$ cat src/rtl/rfphoenix_vec_reduce_pkg.sv
// Shared types for the vector lane-reduction unit: lane geometry, value types,
// reduction opcodes, FSM states and the per-opcode identity element.
package rfphoenix_vec_reduce_pkg;

    localparam int NLANES = 16;
    localparam int WID    = 32;

    typedef logic [WID-1:0]        Value;
    typedef logic [NLANES*WID-1:0] VecValue;

    typedef enum logic [2:0] {
        RED_SUM  = 3'd0,
        RED_AND  = 3'd1,
        RED_OR   = 3'd2,
        RED_XOR  = 3'd3,
        RED_MINS = 3'd4,
        RED_MAXS = 3'd5,
        RED_MINU = 3'd6,
        RED_MAXU = 3'd7
    } red_op_e;

    typedef enum logic [1:0] {
        ST_IDLE = 2'd0,
        ST_RUN  = 2'd1,
        ST_DONE = 2'd2
    } red_state_e;

    // Identity for a w-bit datapath (w <= 64), returned in the low w bits.
    function automatic logic [63:0] identity_w(red_op_e op, int unsigned w);
        logic [63:0] ones;
        logic [63:0] msb;
        ones = (w >= 64) ? '1 : ((64'd1 << w) - 64'd1);
        msb  = 64'd1 << (w - 1);
        case (op)
            RED_AND, RED_MINU: identity_w = ones;
            RED_MINS:          identity_w = ones >> 1;
            RED_MAXS:          identity_w = msb;
            default:           identity_w = '0;
        endcase
    endfunction

    function automatic Value identity(red_op_e op);
        logic [63:0] t;
        t = identity_w(op, WID);
        return t[WID-1:0];
    endfunction

endpackage

$ cat src/rtl/rfphoenix_vec_reduce_if.sv
// Request/result handshake bundle between the execute stage and the reduction unit.
interface rfphoenix_vec_reduce_if #(
    parameter int NLANES = 16,
    parameter int WID    = 32
);
    localparam int CW = $clog2(NLANES) + 1;

    logic                  i_valid;
    logic                  i_ready;
    logic [2:0]            i_op;
    logic [NLANES-1:0]     i_mask;
    logic [NLANES*WID-1:0] i_a;
    logic                  o_valid;
    logic                  o_ready;
    logic [WID-1:0]        o_res;
    logic [CW-1:0]         o_cnt;

    modport master (
        output i_valid, i_op, i_mask, i_a, o_ready,
        input  i_ready, o_valid, o_res, o_cnt
    );

    modport slave (
        input  i_valid, i_op, i_mask, i_a, o_ready,
        output i_ready, o_valid, o_res, o_cnt
    );

endinterface

$ cat src/rtl/rfphoenix_vec_reduce_red_op.sv
// Combinational fold step: combines the running accumulator with one lane value.
module rfphoenix_red_op
    import rfphoenix_vec_reduce_pkg::*;
#(
    parameter int WID = 32
) (
    input  red_op_e        op,
    input  logic [WID-1:0] acc,
    input  logic [WID-1:0] lane,
    output logic [WID-1:0] res
);

    logic signed [WID-1:0] acc_s;
    logic signed [WID-1:0] lane_s;

    assign acc_s  = acc;
    assign lane_s = lane;

    always_comb begin
        res = acc;
        case (op)
            RED_SUM:  res = acc + lane;
            RED_AND:  res = acc & lane;
            RED_OR:   res = acc | lane;
            RED_XOR:  res = acc ^ lane;
            RED_MINS: res = (lane_s < acc_s) ? lane : acc;
            RED_MAXS: res = (lane_s > acc_s) ? lane : acc;
            RED_MINU: res = (lane < acc) ? lane : acc;
            RED_MAXU: res = (lane > acc) ? lane : acc;
            default:  res = acc;
        endcase
    end

endmodule

$ cat src/rtl/rfphoenix_vec_reduce.sv
// Sequential lane reduction: captures a vector, folds one active lane per clock
// for exactly NLANES cycles, then offers the scalar result on a valid/ready port.
module rfphoenix_vec_reduce
    import rfphoenix_vec_reduce_pkg::*;
#(
    parameter int NLANES = rfphoenix_vec_reduce_pkg::NLANES,
    parameter int WID    = rfphoenix_vec_reduce_pkg::WID
) (
    input  logic                   clk,
    input  logic                   rst,
    rfphoenix_vec_reduce_if.slave  bus
);

    localparam int LW = $clog2(NLANES);
    localparam int CW = LW + 1;

    red_state_e            state;
    red_state_e            state_nx;
    logic [LW-1:0]         lane_q;
    logic [CW-1:0]         cnt_q;
    logic [WID-1:0]        acc_q;
    red_op_e               op_q;
    logic [NLANES-1:0]     mask_q;
    logic [NLANES*WID-1:0] a_q;

    logic [WID-1:0]        lanes [NLANES];
    logic [WID-1:0]        lane_val;
    logic [WID-1:0]        fold_val;
    logic [63:0]           ident_w;
    red_op_e               op_in;

    for (genvar g = 0; g < NLANES; g++) begin : g_lane
        assign lanes[g] = a_q[g*WID +: WID];
    end

    assign op_in    = red_op_e'(bus.i_op);
    assign ident_w  = identity_w(op_in, WID);
    assign lane_val = lanes[lane_q];

    rfphoenix_red_op #(.WID(WID)) u_red_op (
        .op   (op_q),
        .acc  (acc_q),
        .lane (lane_val),
        .res  (fold_val)
    );

    assign bus.i_ready = (state == ST_IDLE);
    assign bus.o_valid = (state == ST_DONE);
    assign bus.o_res   = acc_q;
    assign bus.o_cnt   = cnt_q;

    always_comb begin
        state_nx = state;
        case (state)
            ST_IDLE: if (bus.i_valid) state_nx = ST_RUN;
            ST_RUN:  if (lane_q == LW'(NLANES - 1)) state_nx = ST_DONE;
            ST_DONE: if (bus.o_ready) state_nx = ST_IDLE;
            default: state_nx = ST_IDLE;
        endcase
    end

    always_ff @(posedge clk) begin
        if (rst) begin
            state  <= ST_IDLE;
            lane_q <= '0;
            cnt_q  <= '0;
            acc_q  <= '0;
        end else begin
            state <= state_nx;
            case (state)
                ST_IDLE: if (bus.i_valid) begin
                    acc_q  <= ident_w[WID-1:0];
                    lane_q <= '0;
                    cnt_q  <= '0;
                end
                ST_RUN: begin
                    // Masked-off lanes still take a cycle so latency is mask-independent.
                    if (mask_q[lane_q]) begin
                        acc_q <= fold_val;
                        cnt_q <= cnt_q + 1'b1;
                    end
                    lane_q <= lane_q + 1'b1;
                end
                default: ;
            endcase
        end
    end

    // Operand capture: data-only registers, loaded on accept.
    always_ff @(posedge clk) begin
        if (state == ST_IDLE && bus.i_valid) begin
            op_q   <= op_in;
            mask_q <= bus.i_mask;
            a_q    <= bus.i_a;
        end
    end

endmodule

$ cat src/flat_wrapper.sv
// flat-port wrapper written by rule: the top's interface ports become plain ports
module rfphoenix_vec_reduce_flat import rfphoenix_vec_reduce_pkg::*;
#(
    parameter int NLANES = rfphoenix_vec_reduce_pkg::NLANES,
    parameter int WID    = rfphoenix_vec_reduce_pkg::WID
)
  (clk, rst, bus_i_valid, bus_i_op, bus_i_mask, bus_i_a, bus_o_ready, bus_i_ready, bus_o_valid, bus_o_res, bus_o_cnt);
  rfphoenix_vec_reduce_if #(.NLANES(NLANES), .WID(WID)) bus_i ();
  input  logic clk;
  input  logic rst;
  input wire logic [$bits(bus_i.i_valid)-1:0] bus_i_valid;
  input wire logic [$bits(bus_i.i_op)-1:0] bus_i_op;
  input wire logic [$bits(bus_i.i_mask)-1:0] bus_i_mask;
  input wire logic [$bits(bus_i.i_a)-1:0] bus_i_a;
  input wire logic [$bits(bus_i.o_ready)-1:0] bus_o_ready;
  output wire logic [$bits(bus_i.i_ready)-1:0] bus_i_ready;
  output wire logic [$bits(bus_i.o_valid)-1:0] bus_o_valid;
  output wire logic [$bits(bus_i.o_res)-1:0] bus_o_res;
  output wire logic [$bits(bus_i.o_cnt)-1:0] bus_o_cnt;
  assign bus_i.i_valid = bus_i_valid;
  assign bus_i.i_op = bus_i_op;
  assign bus_i.i_mask = bus_i_mask;
  assign bus_i.i_a = bus_i_a;
  assign bus_i.o_ready = bus_o_ready;
  assign bus_i_ready = bus_i.i_ready;
  assign bus_o_valid = bus_i.o_valid;
  assign bus_o_res = bus_i.o_res;
  assign bus_o_cnt = bus_i.o_cnt;
  rfphoenix_vec_reduce #(.NLANES(NLANES), .WID(WID)) u_core (.clk(clk), .rst(rst), .bus(bus_i));
endmodule
$ cat config.mk
export PLATFORM = asap7
export DESIGN_NAME = rfphoenix_vec_reduce_flat
export DESIGN_NICKNAME = d
export VERILOG_FILES = /design/src/rtl/rfphoenix_vec_reduce_pkg.sv /design/src/rtl/rfphoenix_vec_reduce_if.sv /design/src/rtl/rfphoenix_vec_reduce_red_op.sv /design/src/rtl/rfphoenix_vec_reduce.sv /design/src/flat_wrapper.sv
export SDC_FILE = /design/constraint.sdc
export NUM_CORES = 1
export LEC_CHECK = 0
export CORE_ASPECT_RATIO = 0.5
export CORE_MARGIN = 1
export CORE_UTILIZATION = 60
export CORNER = WC
export CTS_CLUSTER_DIAMETER = 15
export CTS_CLUSTER_SIZE = 16
export DETAILED_ROUTE_END_ITERATION = 10
export DONT_BUFFER_PORTS = 1
export PLACE_DENSITY = 0.79
export SLEW_MARGIN = 20
export SYNTH_ARGS = -nofsm -noshare
export SYNTH_HDL_FRONTEND = slang
export SYNTH_SLANG_ARGS = --single-unit
$ cat constraint.sdc
# times in ps, capacitances in fF
create_clock -name clk -period 2580 [get_ports clk]
set_input_delay 258 -clock clk [delete_from_list [all_inputs] [get_ports clk]]
set_output_delay 258 -clock clk [all_outputs]
set_load 2 [all_outputs]
* Word-level counts from Yosys, hierarchy flattened
Cells that the tools add are included.
Word-level totals: register bits after elaboration 574, input bits 535, output and inout bits 39, logic and storage cells 74
Operators by class: add/subtract/negate cells 3, magnitude comparators 6, equality and inequality tests 22, mux-type cells 23, bitwise gates (word level) 4, reduce and logical (&&, ||, !) cells 9
Operators with widths (number):
- $mux W32 | 8
- $pmux W32 S8 | 1
- $bmux W32 S4 | 1
- $pmux W32 S3 | 1
- $gt A32 B32 Y1 | 2
- $lt A32 B32 Y1 | 2
- $pmux W32 S2 | 1
- $add A32 B32 Y32 | 1
- $and A32 B32 Y32 | 1
- $or A32 B32 Y32 | 1
- $xor A32 B32 Y32 | 1
- $eq A3 B3 Y1 const B | 7
- $ne A3 B3 Y1 const B | 4
- $mux W5 | 2
- $pmux W5 S2 | 1
- $pmux W4 S2 | 1
- $reduce_and A7 Y1 | 1
- $eq A3 B1 Y1 const B | 2
- $eq A3 B2 Y1 const B | 2
- $mux W2 | 3
- $pmux W2 S3 | 1
- $reduce_and A3 Y1 | 2
- $add A5 B1 Y5 const B | 1
- $ge A5 B5 Y1 const B | 1
- 17 further kinds | 19

* Logic depth before layout (Yosys ltp)
Gate-level depths: netlist (run 1).
depth in word-level cells 9, gate-level depth with buffers 21, depth with buffers taken out 16

* By module
Synthesis (run 1) repeated with hierarchy kept, for this count alone.
Second synthesis, totals: cell total of the unflattened synthesis 3780, area, all modules 457.039 µm²
By module, submodules not included:
- rfphoenix_vec_reduce | times used 1, cells each 3043, area an instance 381.238 µm², sequential area each 167.378 µm²
- rfphoenix_red_op | times used 1, cells each 737, area an instance 75.801 µm², sequential area each 0.000 µm²

* Worst setup path before layout (run 1)
Ideal clock, no wire load.
path kind reg-to-reg, start register u_core.lane_q[0], end register u_core.acc_q[24], in the netlist u_core.bus.o_res[24], setup time 8.5 ps, arrival time 961.3 ps, required time 2571.5 ps, setup slack 1610.3 ps, stages on the path, launching flop included 20, path buffers 4, period minus slack after synthesis 969.7 ps, cell sequence DFFHQNx1 BUFx2 BUFx2 OA211x2 OR3x1 AO21x1 OA211x2 BUFx3 FAx1 INVx1 AO221x1 AND2x2 AO221x1 AO221x1 AOI21x1 OA31x2 XNOR2x2 AO221x1 OA211x2 BUFx2
Between the ends: longest elaborated chain between the ends 8, elaborated cells on any way between the ends 27, those cells by class add/sub (1); order compare (4); eq/ne (5); mux (12); bitwise (4); reduce/logical (1)
RTL lines:
- start, declared | RTL line rfphoenix_vec_reduce.sv:19 | logic [LW-1:0] lane_q;
- start signal, assigned | RTL line rfphoenix_vec_reduce.sv:82 | lane_q <= lane_q + 1'b1;
- $not A4 Y5 (not written as such) | RTL line rfphoenix_vec_reduce.sv:38 | assign lane_val = lanes[lane_q];
- $bmux W32 S4 | RTL line rfphoenix_vec_reduce.sv:38
- $mux W32 (not written as such) (2 in series) | RTL line rfphoenix_vec_reduce.sv:38
- $add A32 B32 Y32 (tied with other cells) | RTL line rfphoenix_vec_reduce_red_op.sv:22 | RED_SUM: res = acc + lane;
- $pmux W32 S8 | RTL line rfphoenix_vec_reduce_red_op.sv:21 | case (op)
- $mux W32 | RTL line rfphoenix_vec_reduce.sv:78 | if (mask_q[lane_q]) begin
- $pmux W32 S2 | RTL line rfphoenix_vec_reduce.sv:70 | case (state)
- end signal, assigned | RTL line rfphoenix_vec_reduce.sv:72 | acc_q <= ident_w[WID-1:0];
- end signal, assigned | RTL line rfphoenix_vec_reduce.sv:79 | acc_q <= fold_val;
- end, declared | RTL line rfphoenix_vec_reduce.sv:21 | logic [WID-1:0] acc_q;
Several ways; a longest one is shown, not always the timed one. The select of a mux whose other input is x is not followed. A chain may end at the register's enable or synchronous reset.

* Final worst setup path (run 1)
start register u_core.lane_q[0], end register u_core.acc_q[20], in the netlist u_core.bus.o_res[20]
Same word-level chain as after synthesis.

==> impl_results.md, run 1 <==
- Top cell by count, worst path: AND3x1
- Syn Std Cell Area: 464 um2
- Layout Cells excl Fill: 3721
- Cells after DPL: 3653
- Xor-xnor portion of the synthesized cell area: 0.0156
- Crit end category: flop
- Iter 0 DRT Violations: 1111
- Most used DFF post-synth: DFFHQNx1
- CTS tree: done
- Net Count, Synth: 4280
- Clk root buf: BUFx8
- # IOs: 574
- Post-synth top area cell: DFFHQNx1
- Number of buffers on the longest clock path: 3
- Internal Power: 449 uW
- Vias per cell: 9.24
- Logic pwr share: 0.336
- TritonRoute pass-1 iters: 6
- WP data required: 2691 ps
- Antenna Nets Post-Route: 0
- Share of cells above drive strength 1: 0.207
- Worst Setup Start Kind: flop
- Status: completed
- Core footprint: 764 um2
- Leakage power: 5.22 uW
- Clock slew at reported path FFs: 23 ps
- Cell Chain, Critical Path: INVx6, BUFx6f, BUFx5, NAND2x1, AO33x2, OA21x2, OR3x1, XNOR2x2, AND4x1, AND3x1, AND3x1, AOI211x1, OA221x2, NAND2x2, NOR2x1, AOI221x1
- Post-synth top cells: 828 x AO21x1, 584 x NOR2x1, 574 x DFFHQNx1
- Post-synthesis compound-gate area fraction: 0.292
- Total grt overflow: 0
- Switching power total: 214 uW
- Final nets: 4061
- Rows: 72
- Final-report hold violation count: 0
- Post-CTS resize count: 0
- Distinct cells, synth: 48
- Syn avg cell area: 0.124 um2
- DP HPWL: 10200 um
- Initial Utilization: 0.607
- Htree depth: 2
- Critical path class: reg -> reg
- Critical Path Max Stage Delay: 173 ps
- Count leader, synth: AO21x1
- Reg power frac: 0.420
- Final slew viol count: 0
- CP bufs+invs: 3
- Sw Share: 0.320
- Synth Warn #: 1
- Cts bufs inserted: 41
- Port Buffer Count: 0
- Clk sinks: 574
- Yosys reg bits: 574
- Die Wd: 41.3 um
- Worst Hold Class: in -> reg
- Yosys top cell area share: 0.361
- Routed len/inst: 3.60 um
- Crit-path max FO: 61
- Tmin final: 1466 ps
- DIE AREA: 896 um2
- Simple-gate share of the synthesized area: 0.257
- Worst-Skew Late Latency: 148 ps
- Largest net degree at the start of global routing: 108
- Post-synthesis sequential area ratio: 0.361
- Share of synthesized registers carrying an async set or reset: 0
- FMAX: 682 MHz
- Synth area leaders: DFFHQNx1 36%, AO21x1 16%, NOR2x1 11%
- CP Data Arrival Time: 1577 ps
- Worst Tran Pin Value: 254 ps
- Cts hold-fix bufs: 0
- Vias in the first global route: 29900
- Post-CTS Setup Bufs: 0
- Final WL: 13400 um
- Total number of vias: 34400
- Fin Clk Skew: 17.1 ps
- P&R area growth vs syn: 0.631%
- Diode count: 0
- Max cap viols: 0
- Endpoints failing setup: 0
- Largest family of logic cells by synthesized area: compound AO/OA/AOI/OAI gates
- Syn Inst Count: 3744
- Slew HR: 0.206
- All-layer global routing usage: 0.172
- RSZ-0062 raised after global routing: no
- Chip height: 21.7 um
- Slowest CP cell: DFFHQNx3
- Residual DRC: 0
- VDD IR max: 0.566 mV
- Final GP Congestion: 0.650
- Setup TNS: 0 ps
- Worst path top cell family by delay: simple AND/OR/NAND/NOR gates
- Adder-Cell Fraction of Synth Area: 0.00892
- Tcrit/Tclk final: 0.568
- Clock power share: 0.245
- Pwr Density: 1430 mW/mm2
- First-pass GRT wire length: 18700 um
## final timing paths
| path | slack, ps | to | cells after the start | start |
|---|---|---|---|---|
| worst max register to register | 1114 | u_core.bus.o_res[20] | 16 | u_core.lane_q[0] |
| worst min-delay path | 100 | u_core.bus.o_cnt[3] | 1 | rst |
| worst max-delay path | 1114 | u_core.bus.o_res[20] | 16 | u_core.lane_q[0] |
| worst min register to register | 101 | u_core.bus.o_cnt[4] | 2 | u_core.bus.o_cnt[4] |
## power groups by stage
stage          Sequential [uW]  Combinational (uW)  Clock (uW)
4_1_cts                    280                 219         163
2_1_floorplan              278                 201           0
5_1_grt                    282                 232         170
3_3_place_gp               285                 216           0
6_report                   281                 225         164
3_5_place_dp               285                 219           0
## cell type report
type / count / area [um2]
clock buffer: 56 / 13.8
clock inverter: 2 / 0.816
tap: 181 / 5.28
multi-input combinational: 2710 / 266
timing repair buffer: 54 / 7.06
sequential: 574 / 167
inverter: 144 / 6.43
fill: 4031 / 297
## flip-flops by register name, indices dropped and copies added, names as in the netlist
name / flops
u_core.bus.o_res: 32
u_core.a_q: 512
u_core.bus.o_cnt: 5
u_core.state: 2
u_core.lane_q: 4
u_core.op_q: 3
u_core.mask_q: 16
## layer usage
layer	wire, um	vias up	global-route usage
M6	22	2	0
M5	1440	22	0.112
M7	1	-	0
M3	5110	3276	0.270
M2	4350	17800	0.386
M1	-	12500	-
M4	2490	793	0.0950
## layout by cell type, fill, tap and decap left out, drive strengths merged, types with 20 or more instances in the layout
| cell type | netlist | layout |
|---|---|---|
| AO221 | 30 | 30 |
| AND2 | 209 | 209 |
| AOI22 | 21 | 21 |
| OA211 | 153 | 153 |
| OA21 | 61 | 61 |
| OAI21 | 41 | 41 |
| AND4 | 32 | 32 |
| DFFHQN | 574 | 574 |
| OR2 | 52 | 52 |
| AO21 | 828 | 828 |
| AOI21 | 44 | 44 |
| INV | 144 | 144 |
| AO33 | 20 | 20 |
| BUF | 316 | 110 |
| NOR2 | 584 | 584 |
| NAND2 | 212 | 212 |
| AO22 | 38 | 38 |
| OR4 | 34 | 34 |
| MAJ | 30 | 30 |
| OR3 | 78 | 78 |
| XNOR2 | 42 | 42 |
| AND3 | 84 | 84 |
## logic make-up after synthesis
| family | after synthesis |
|---|---|
| xor gates and xnor gates | 45 |
| DFF | 574 |
| buffers and inverters | 460 |
| and+or+nand+nor | 1322 |
| AOI/OAI and AO/OA | 1312 |
| adders and majority gates | 31 |
## metrics by stage
stage	total power, uW	util	area [um2]	setup WS (ps)	hold WS, ps
detailed placement	504	0.589	450	1186	102
CTS	663	0.608	464	1178	93.2
global route	684	0.611	467	1100	90.0
floorplan	479	-	464	1610	95.1
global placement	501	0.588	450	1202	97.0
finish	669	0.611	467	1114	100
No activity file was read; power rests on OpenSTA's default activity.
==> inputs of run 2 (changes only) <==
Settings changed: CORE_UTILIZATION 60 to 58, PLACE_DENSITY 0.79 to 0.8.
Clock period 2580 ps to 1275 ps, I/O delays scaled along.
==> impl_results.md, run 2 (synthesized netlist as in run 1, its figures left out) <==
- Status: completed
- Htree depth: 2 (unchanged)
- TritonRoute pass-1 iters: 7 (+1)
- Worst Setup Start Kind: flop
- Vias per cell: 8.82 (-4.6%)
- CTS tree: done
- R2R depth: 15 (-1)
- Vias in the first global route: 33900 (+14%)
- Chip height: 22.0 um (+1.6%)
- DP HPWL: 10500 um (+2.5%)
- Slew HR: 0.151 (-0.0551)
- # IOs: 574 (unchanged)
- Final GP Congestion: 0.654 (+0.66%)
- Post-CTS Setup Bufs: 0 (unchanged)
- Number of buffers on the longest clock path: 3 (unchanged)
- Tcrit/Tclk final: 0.908 (+0.339)
- Max cap viols: 0 (unchanged)
- Critical path class: reg -> reg
- FMAX: 864 MHz (+27%)
- Worst r2r dst: u_core.bus.o_res[7]
- Fin Clk Skew: 18.6 ps (+1.51 ps)
- Endpoints failing setup: 0 (unchanged)
- Final nets: 4606 (+13%)
- Crit-path max FO: 42 (-31%)
- Iter 0 DRT Violations: 1345 (+21%)
- Die Wd: 42.0 um (+1.6%)
- Critical Path End: u_core.bus.o_res[7]
- Clk sinks: 574 (unchanged)
- Reg2reg start: u_core.lane_q[0]
- Fin area: 506 um2 (+8.4%)
- Diode count: 0 (unchanged)
- Worst-Skew Late Latency: 146 ps (-2 ps)
- Cts bufs inserted: 41 (unchanged)
- Initial Utilization: 0.589 (-0.0180)
- Port Buffer Count: 0 (unchanged)
- Clock slew at reported path FFs: 23 ps (about the same)
- Commonest non-fill, non-tap cell in the layout: AO21x1
- Max FFs per register: 512 (unchanged)
- Final-report hold violation count: 0 (unchanged)
- Switching power total: 447 uW (+110%)
- Setup TNS: 0 ps (unchanged)
- Core footprint: 788 um2 (+3.1%)
- Total number of vias: 37700 (+9.6%)
- Total grt overflow: 0 (unchanged)
- Post-CTS resize count: 0 (unchanged)
- All-layer global routing usage: 0.174 (+0.00270)
- Placed inst area: 451 um2 (+0.32%)
- Register with the most flip-flops: u_core.a_q
- Clock power share: 0.243 (-0.002)
- Critical Path Max Stage Delay: 152 ps (-21 ps)
- Logic pwr share: 0.347 (+0.011)
- Final slew viol count: 0 (unchanged)
- First-pass GRT wire length: 19800 um (+6.0%)
- R2R Setup Slk: 118 ps (-996 ps)
- DIE AREA: 924 um2 (+3.2%)
- VDD IR max: 1.42 mV (+150%)
- Pwr Density: 2720 mW/mm2 (+90%)
- Most frequent cells in the layout: 828 x AO21x1, 584 x NOR2x1, 578 x BUFx2
- CP Data Arrival Time: 1268 ps (-308 ps)
- Worst Tran Pin Value: 272 ps (+17.6 ps)
- Residual DRC: 0 (unchanged)
- Internal Power: 927 uW (+110%)
- Slowest CP cell: DFFHQNx3
- Pwr Total: 1380 uW (+110%)
- Largest net degree at the start of global routing: 92 (-15%)
- Worst Setup SP: u_core.lane_q[0]
- Clk root buf: BUFx8
- Antenna Nets Post-Route: 0 (unchanged)
- Reg power frac: 0.410 (-0.010)
- Cell Chain, Critical Path: INVx6, BUFx2, NAND2x1, AO33x2, AO221x1, AO222x2, XNOR2x2, AND5x1, AND4x1, AO221x1, OA21x2, OA21x2, BUFx2, AO21x1, OA211x2
- Tmin final: 1157 ps (-309 ps)
- Final WL: 14000 um (+4.3%)
- Share of cells above drive strength 1: 0.313 (+0.106)
- P&R area growth vs syn: 9.04%
- Rows: 73 (+1.4%)
- RSZ-0062 raised after global routing: no
- Crit end category: flop
- Routed len/inst: 3.27 um (-9.1%)
- Leakage power: 5.73 uW (+9.9%)
- Sw Share: 0.324 (+0.00351)
- Worst Hold Class: in -> reg
- WP data required: 1386 ps (-1305 ps)
## run 2: changes by cell type in the layout (fill, tap and decap cells not counted)
| cell | delta |
|---|---|
| BUFx4f | -1 |
| BUFx2 | +546 |
| BUFx24 | -1 |
| BUFx5 | -1 |
| BUFx10 | +2 |
| BUFx12f | +2 |
| BUFx4 | -1 |
| BUFx3 | +7 |
| BUFx16f | -5 |
## run 2: area by class of cell
class | instances | area (um2)
clock buffers | 59 | 14.0
clock inverters | 2 | 0.816
fillers | 3774 | 281
inverters | 144 | 6.43
multi-input cells | 2710 | 266
flip-flops and latches | 574 | 167
well taps | 183 | 5.34
repair buffers | 599 | 45.8
## run 2: power by group through the flow
stage / registers [uW] / logic (uW) / clock network (uW)
3_3_place_gp: 574 / 436 / 0
4_1_cts: 564 / 467 / 332
3_5_place_dp: 574 / 441 / 0
6_report: 566 / 478 / 335
5_1_grt: 568 / 492 / 346
2_1_floorplan: 560 / 404 / 0
## run 2: per-layer routing
metal / routed length [um] / global-route usage / vias to the layer above / share of wire
M7: 0 / 0 / - / 0
M6: 6 / 0 / 2 / 0.00043
M5: 1030 / 0.0702 / 12 / 0.073
M4: 2580 / 0.0933 / 795 / 0.18
M3: 5950 / 0.320 / 3716 / 0.43
M2: 4420 / 0.379 / 19600 / 0.32
M1: - / - / 13600 / -
## run 2: how the worst min path moves through the flow
stage | startpoint | end | slack (ps) | cells past startpoint
final | bus_i_a[459] | u_core.a_q[459] | 15 | 2
after global routing | bus_i_a[426] | u_core.a_q[426] | 7 | 2
after CTS | bus_i_a[408] | u_core.a_q[408] | 10 | 2
after detailed placement | u_core.bus.o_cnt[4] | u_core.bus.o_cnt[4] | 99 | 2
after global placement | u_core.bus.o_cnt[4] | u_core.bus.o_cnt[4] | 96 | 2
after floorplan | u_core.bus.o_cnt[4] | u_core.bus.o_cnt[4] | 95 | 2
## run 2: critical path, delay by kind of cell (launching register included)
family / cells / cell delay (ps)
buffers and inverters: 3 / 261
and+or+nand+nor: 3 / 150
xor gates and xnor gates: 1 / 65
DFF: 1 / 152
AOI/OAI and AO/OA: 8 / 454
## run 2: repair_timing
item,4_1_cts,5_1_grt
hold buffers,532,0
endpoints found under the hold margin,540,0
setup endpoints to repair,0,0
## run 2: metrics by stage
| step | setup slack, ps | hold WS (ps) | util | instances |
|---|---|---|---|---|
| 4_1_cts | 156 | 10.3 | 0.641 | 4265 |
| 6_report | 118 | 14.5 | 0.643 | 4271 |
| 2_1_floorplan | 305 | 95.1 | - | 3744 |
| 5_1_grt | 107 | 6.61 | 0.643 | 4271 |
| 3_5_place_dp | 168 | 99.4 | 0.573 | 3672 |
| 3_3_place_gp | 168 | 96.4 | 0.573 | 3670 |
==> inputs of run 3 (changes only) <==
Settings changed: PLACE_DENSITY 0.8 to not set, PLACE_DENSITY_LB_ADDON set to 0.3.
==> impl_results.md, run 3 (synthesized netlist as in run 1, its figures left out) <==
- P&R area growth vs syn: 9.41%
- Fillers: 3839 (+1.7%)
- Clk root buf: BUFx8
- Fin Clk Skew: 17.9 ps (-0.724 ps)
- Commonest non-fill, non-tap cell in the layout: AO21x1
- Diode count: 0 (unchanged)
- Slew HR: 0.117 (-0.0341)
- WP data required: 1384 ps (-2 ps)
- Crit-path max FO: 64 (+52%)
- Clock slew at reported path FFs: 23 ps (about the same)
- # IOs: 574 (unchanged)
- Clock power share: 0.244 (about the same)
- Critical Path Max Stage Delay: 147 ps (-4 ps)
- Fin area: 508 um2 (+0.34%)
- Chip height: 22.0 um (unchanged)
- Final GP Congestion: 0.662 (+1.2%)
- Pwr Density: 2730 mW/mm2 (about the same)
- CP Data Arrival Time: 1266 ps (-2 ps)
- Placed inst area: 451 um2 (about the same)
- RSZ-0062 raised after global routing: no
- Crit end category: flop
- Fin util: 0.645 (+0.00220)
- First-pass GRT wire length: 19700 um (-0.54%)
- Number of buffers on the longest clock path: 3 (unchanged)
- Max FFs per register: 512 (unchanged)
- Port Buffer Count: 0 (unchanged)
- Worst r2r dst: u_core.bus.o_res[20]
- CTS tree: done
- Die Wd: 42.0 um (unchanged)
- Share of cells above drive strength 1: 0.314 (+0.000671)
- Switching power total: 447 uW (about the same)
- Vias in the first global route: 32900 (-2.8%)
- DP HPWL: 10600 um (+0.89%)
- Htree depth: 2 (unchanged)
- Rows: 73 (unchanged)
- VDD IR max: 1.14 mV (-20%)
- Sw Share: 0.323 (-0.00132)
- Hold_ws: 13.9 ps (-0.644 ps)
- Most frequent cells in the layout: 828 x AO21x1, 584 x NOR2x1, 579 x BUFx2
- Final WL: 14000 um (+0.14%)
- Cts bufs inserted: 41 (unchanged)
- Worst Setup Start Kind: flop
- DIE AREA: 924 um2 (unchanged)
- Worst Tran Pin Value: 283 ps (+10.9 ps)
- TritonRoute pass-1 iters: 5 (-2)
- Worst Hold Class: in -> reg
- Total number of vias: 37500 (-0.43%)
- Core footprint: 788 um2 (unchanged)
- Final nets: 4604 (-0.043%)
- Setup TNS: 0 ps (unchanged)
- DP Worst Slack: 178 ps (+10.2 ps)
- Largest net degree at the start of global routing: 97 (+5.4%)
- Residual DRC: 0 (unchanged)
- Wire length on M2: 4530 um (+2.5%)
- M3 WL: 5830 um (-2.1%)
- Reg power frac: 0.408 (-0.002)
- Vias per cell: 8.77 (-0.52%)
- Final-report hold violation count: 0 (unchanged)
- Iter 0 DRT Violations: 1215 (-9.7%)
- Initial Utilization: 0.589 (unchanged)
- Antenna Nets Post-Route: 0 (unchanged)
- R2R depth: 15 (unchanged)
- Worst Setup SP: u_core.lane_q[0]
- R2R Setup Slk: 118 ps (about the same)
- Internal Power: 932 uW (+0.56%)
- All-layer global routing usage: 0.175 (about the same)
- WL M4: 2570 um (-0.27%)
- Leakage power: 5.76 uW (+0.55%)
- Total grt overflow: 0 (unchanged)
- Max cap viols: 0 (unchanged)
- Logic pwr share: 0.348 (about the same)
- Cell Chain, Critical Path: INVx6, BUFx6f, NAND2x1, AO33x2, OA21x2, OR3x1, XNOR2x2, AND4x1, AND3x1, AND3x1, AOI211x1, OA221x2, NAND2x2, NOR2x1, AOI221x1
- Status: completed
- Reg2reg start: u_core.lane_q[0]
- Register with the most flip-flops: u_core.a_q
- Clk sinks: 574 (unchanged)
- Worst-Skew Late Latency: 146 ps (about the same)
- Critical path class: reg -> reg
- FMAX: 864 MHz (about the same)
- Top sig layer: M7
- Endpoints failing setup: 0 (unchanged)
- Tmin final: 1157 ps (+0.0290 ps)
- Critical Path End: u_core.bus.o_res[20]
- Final worst slack: 118 ps (-0.0290 ps)
- Slowest CP cell: DFFHQNx3
- Tcrit/Tclk final: 0.908 (about the same)
- Routed len/inst: 3.28 um (about the same)
- Top cell by count, worst path: AND3x1
- Final slew viol count: 0 (unchanged)
-- run 3: critical path: cells and delay by family (launching register included) --
kind / cells / cell delay (ps)
flops: 1 / 147
xor+xnor: 1 / 68
simple gates: 7 / 449
buf+inv: 2 / 176
compound gates: 5 / 227
-- run 3: how the worst min path moves through the flow --
stage | cells after the start | slack, ps | start | endpoint
2_1_floorplan | 2 | 95 | u_core.bus.o_cnt[4] | u_core.bus.o_cnt[4]
3_3_place_gp | 2 | 97 | u_core.bus.o_cnt[4] | u_core.bus.o_cnt[4]
3_5_place_dp | 2 | 98 | u_core.bus.o_cnt[4] | u_core.bus.o_cnt[4]
4_1_cts | 2 | 10 | bus_i_a[344] | u_core.a_q[344]
5_1_grt | 2 | 7 | bus_i_a[220] | u_core.a_q[220]
6_report | 2 | 14 | bus_i_a[220] | u_core.a_q[220]
-- run 3: power by group through the flow --
stage	clock network [uW]	registers [uW]	logic, uW
2_1_floorplan	0	560	404
3_3_place_gp	0	574	439
3_5_place_dp	0	574	443
4_1_cts	336	564	469
5_1_grt	349	568	496
6_report	337	565	482
-- run 3: through the flow --
stage                     power [uW]  cells
after floorplan                  964   3744
after global routing            1410   4275
after CTS                       1370   4267
final                           1380   4275
after global placement          1010   3666
after detailed placement        1020   3668
-- run 3: final cells by class --
cell class | instances | area (um2) | share of cell area
clock inverters | 2 | 0.816 | 0.00161
clock buffers | 65 | 14.5 | 0.0285
repair buffers | 597 | 47.1 | 0.0927
well taps | 183 | 5.34 | 0.0105
flip-flops and latches | 574 | 167 | 0.330
multi-input cells | 2710 | 266 | 0.524
inverters | 144 | 6.43 | 0.0127
-- run 3: timing repair --
item | in CTS | in global routing
endpoints found under the hold margin | 540 | 0
setup buffers | 0 | 0
hold buffers | 532 | 0
resized for setup | 0 | 0
-- run 3: per-layer routing --
layer / global-route usage / up-vias
M3: 0.310 / 3636
M2: 0.388 / 19500
M6: 0.000399 / 2
M5: 0.0722 / 27
M7: 0.000305 / -
M4: 0.0950 / 763
M1: - / 13600
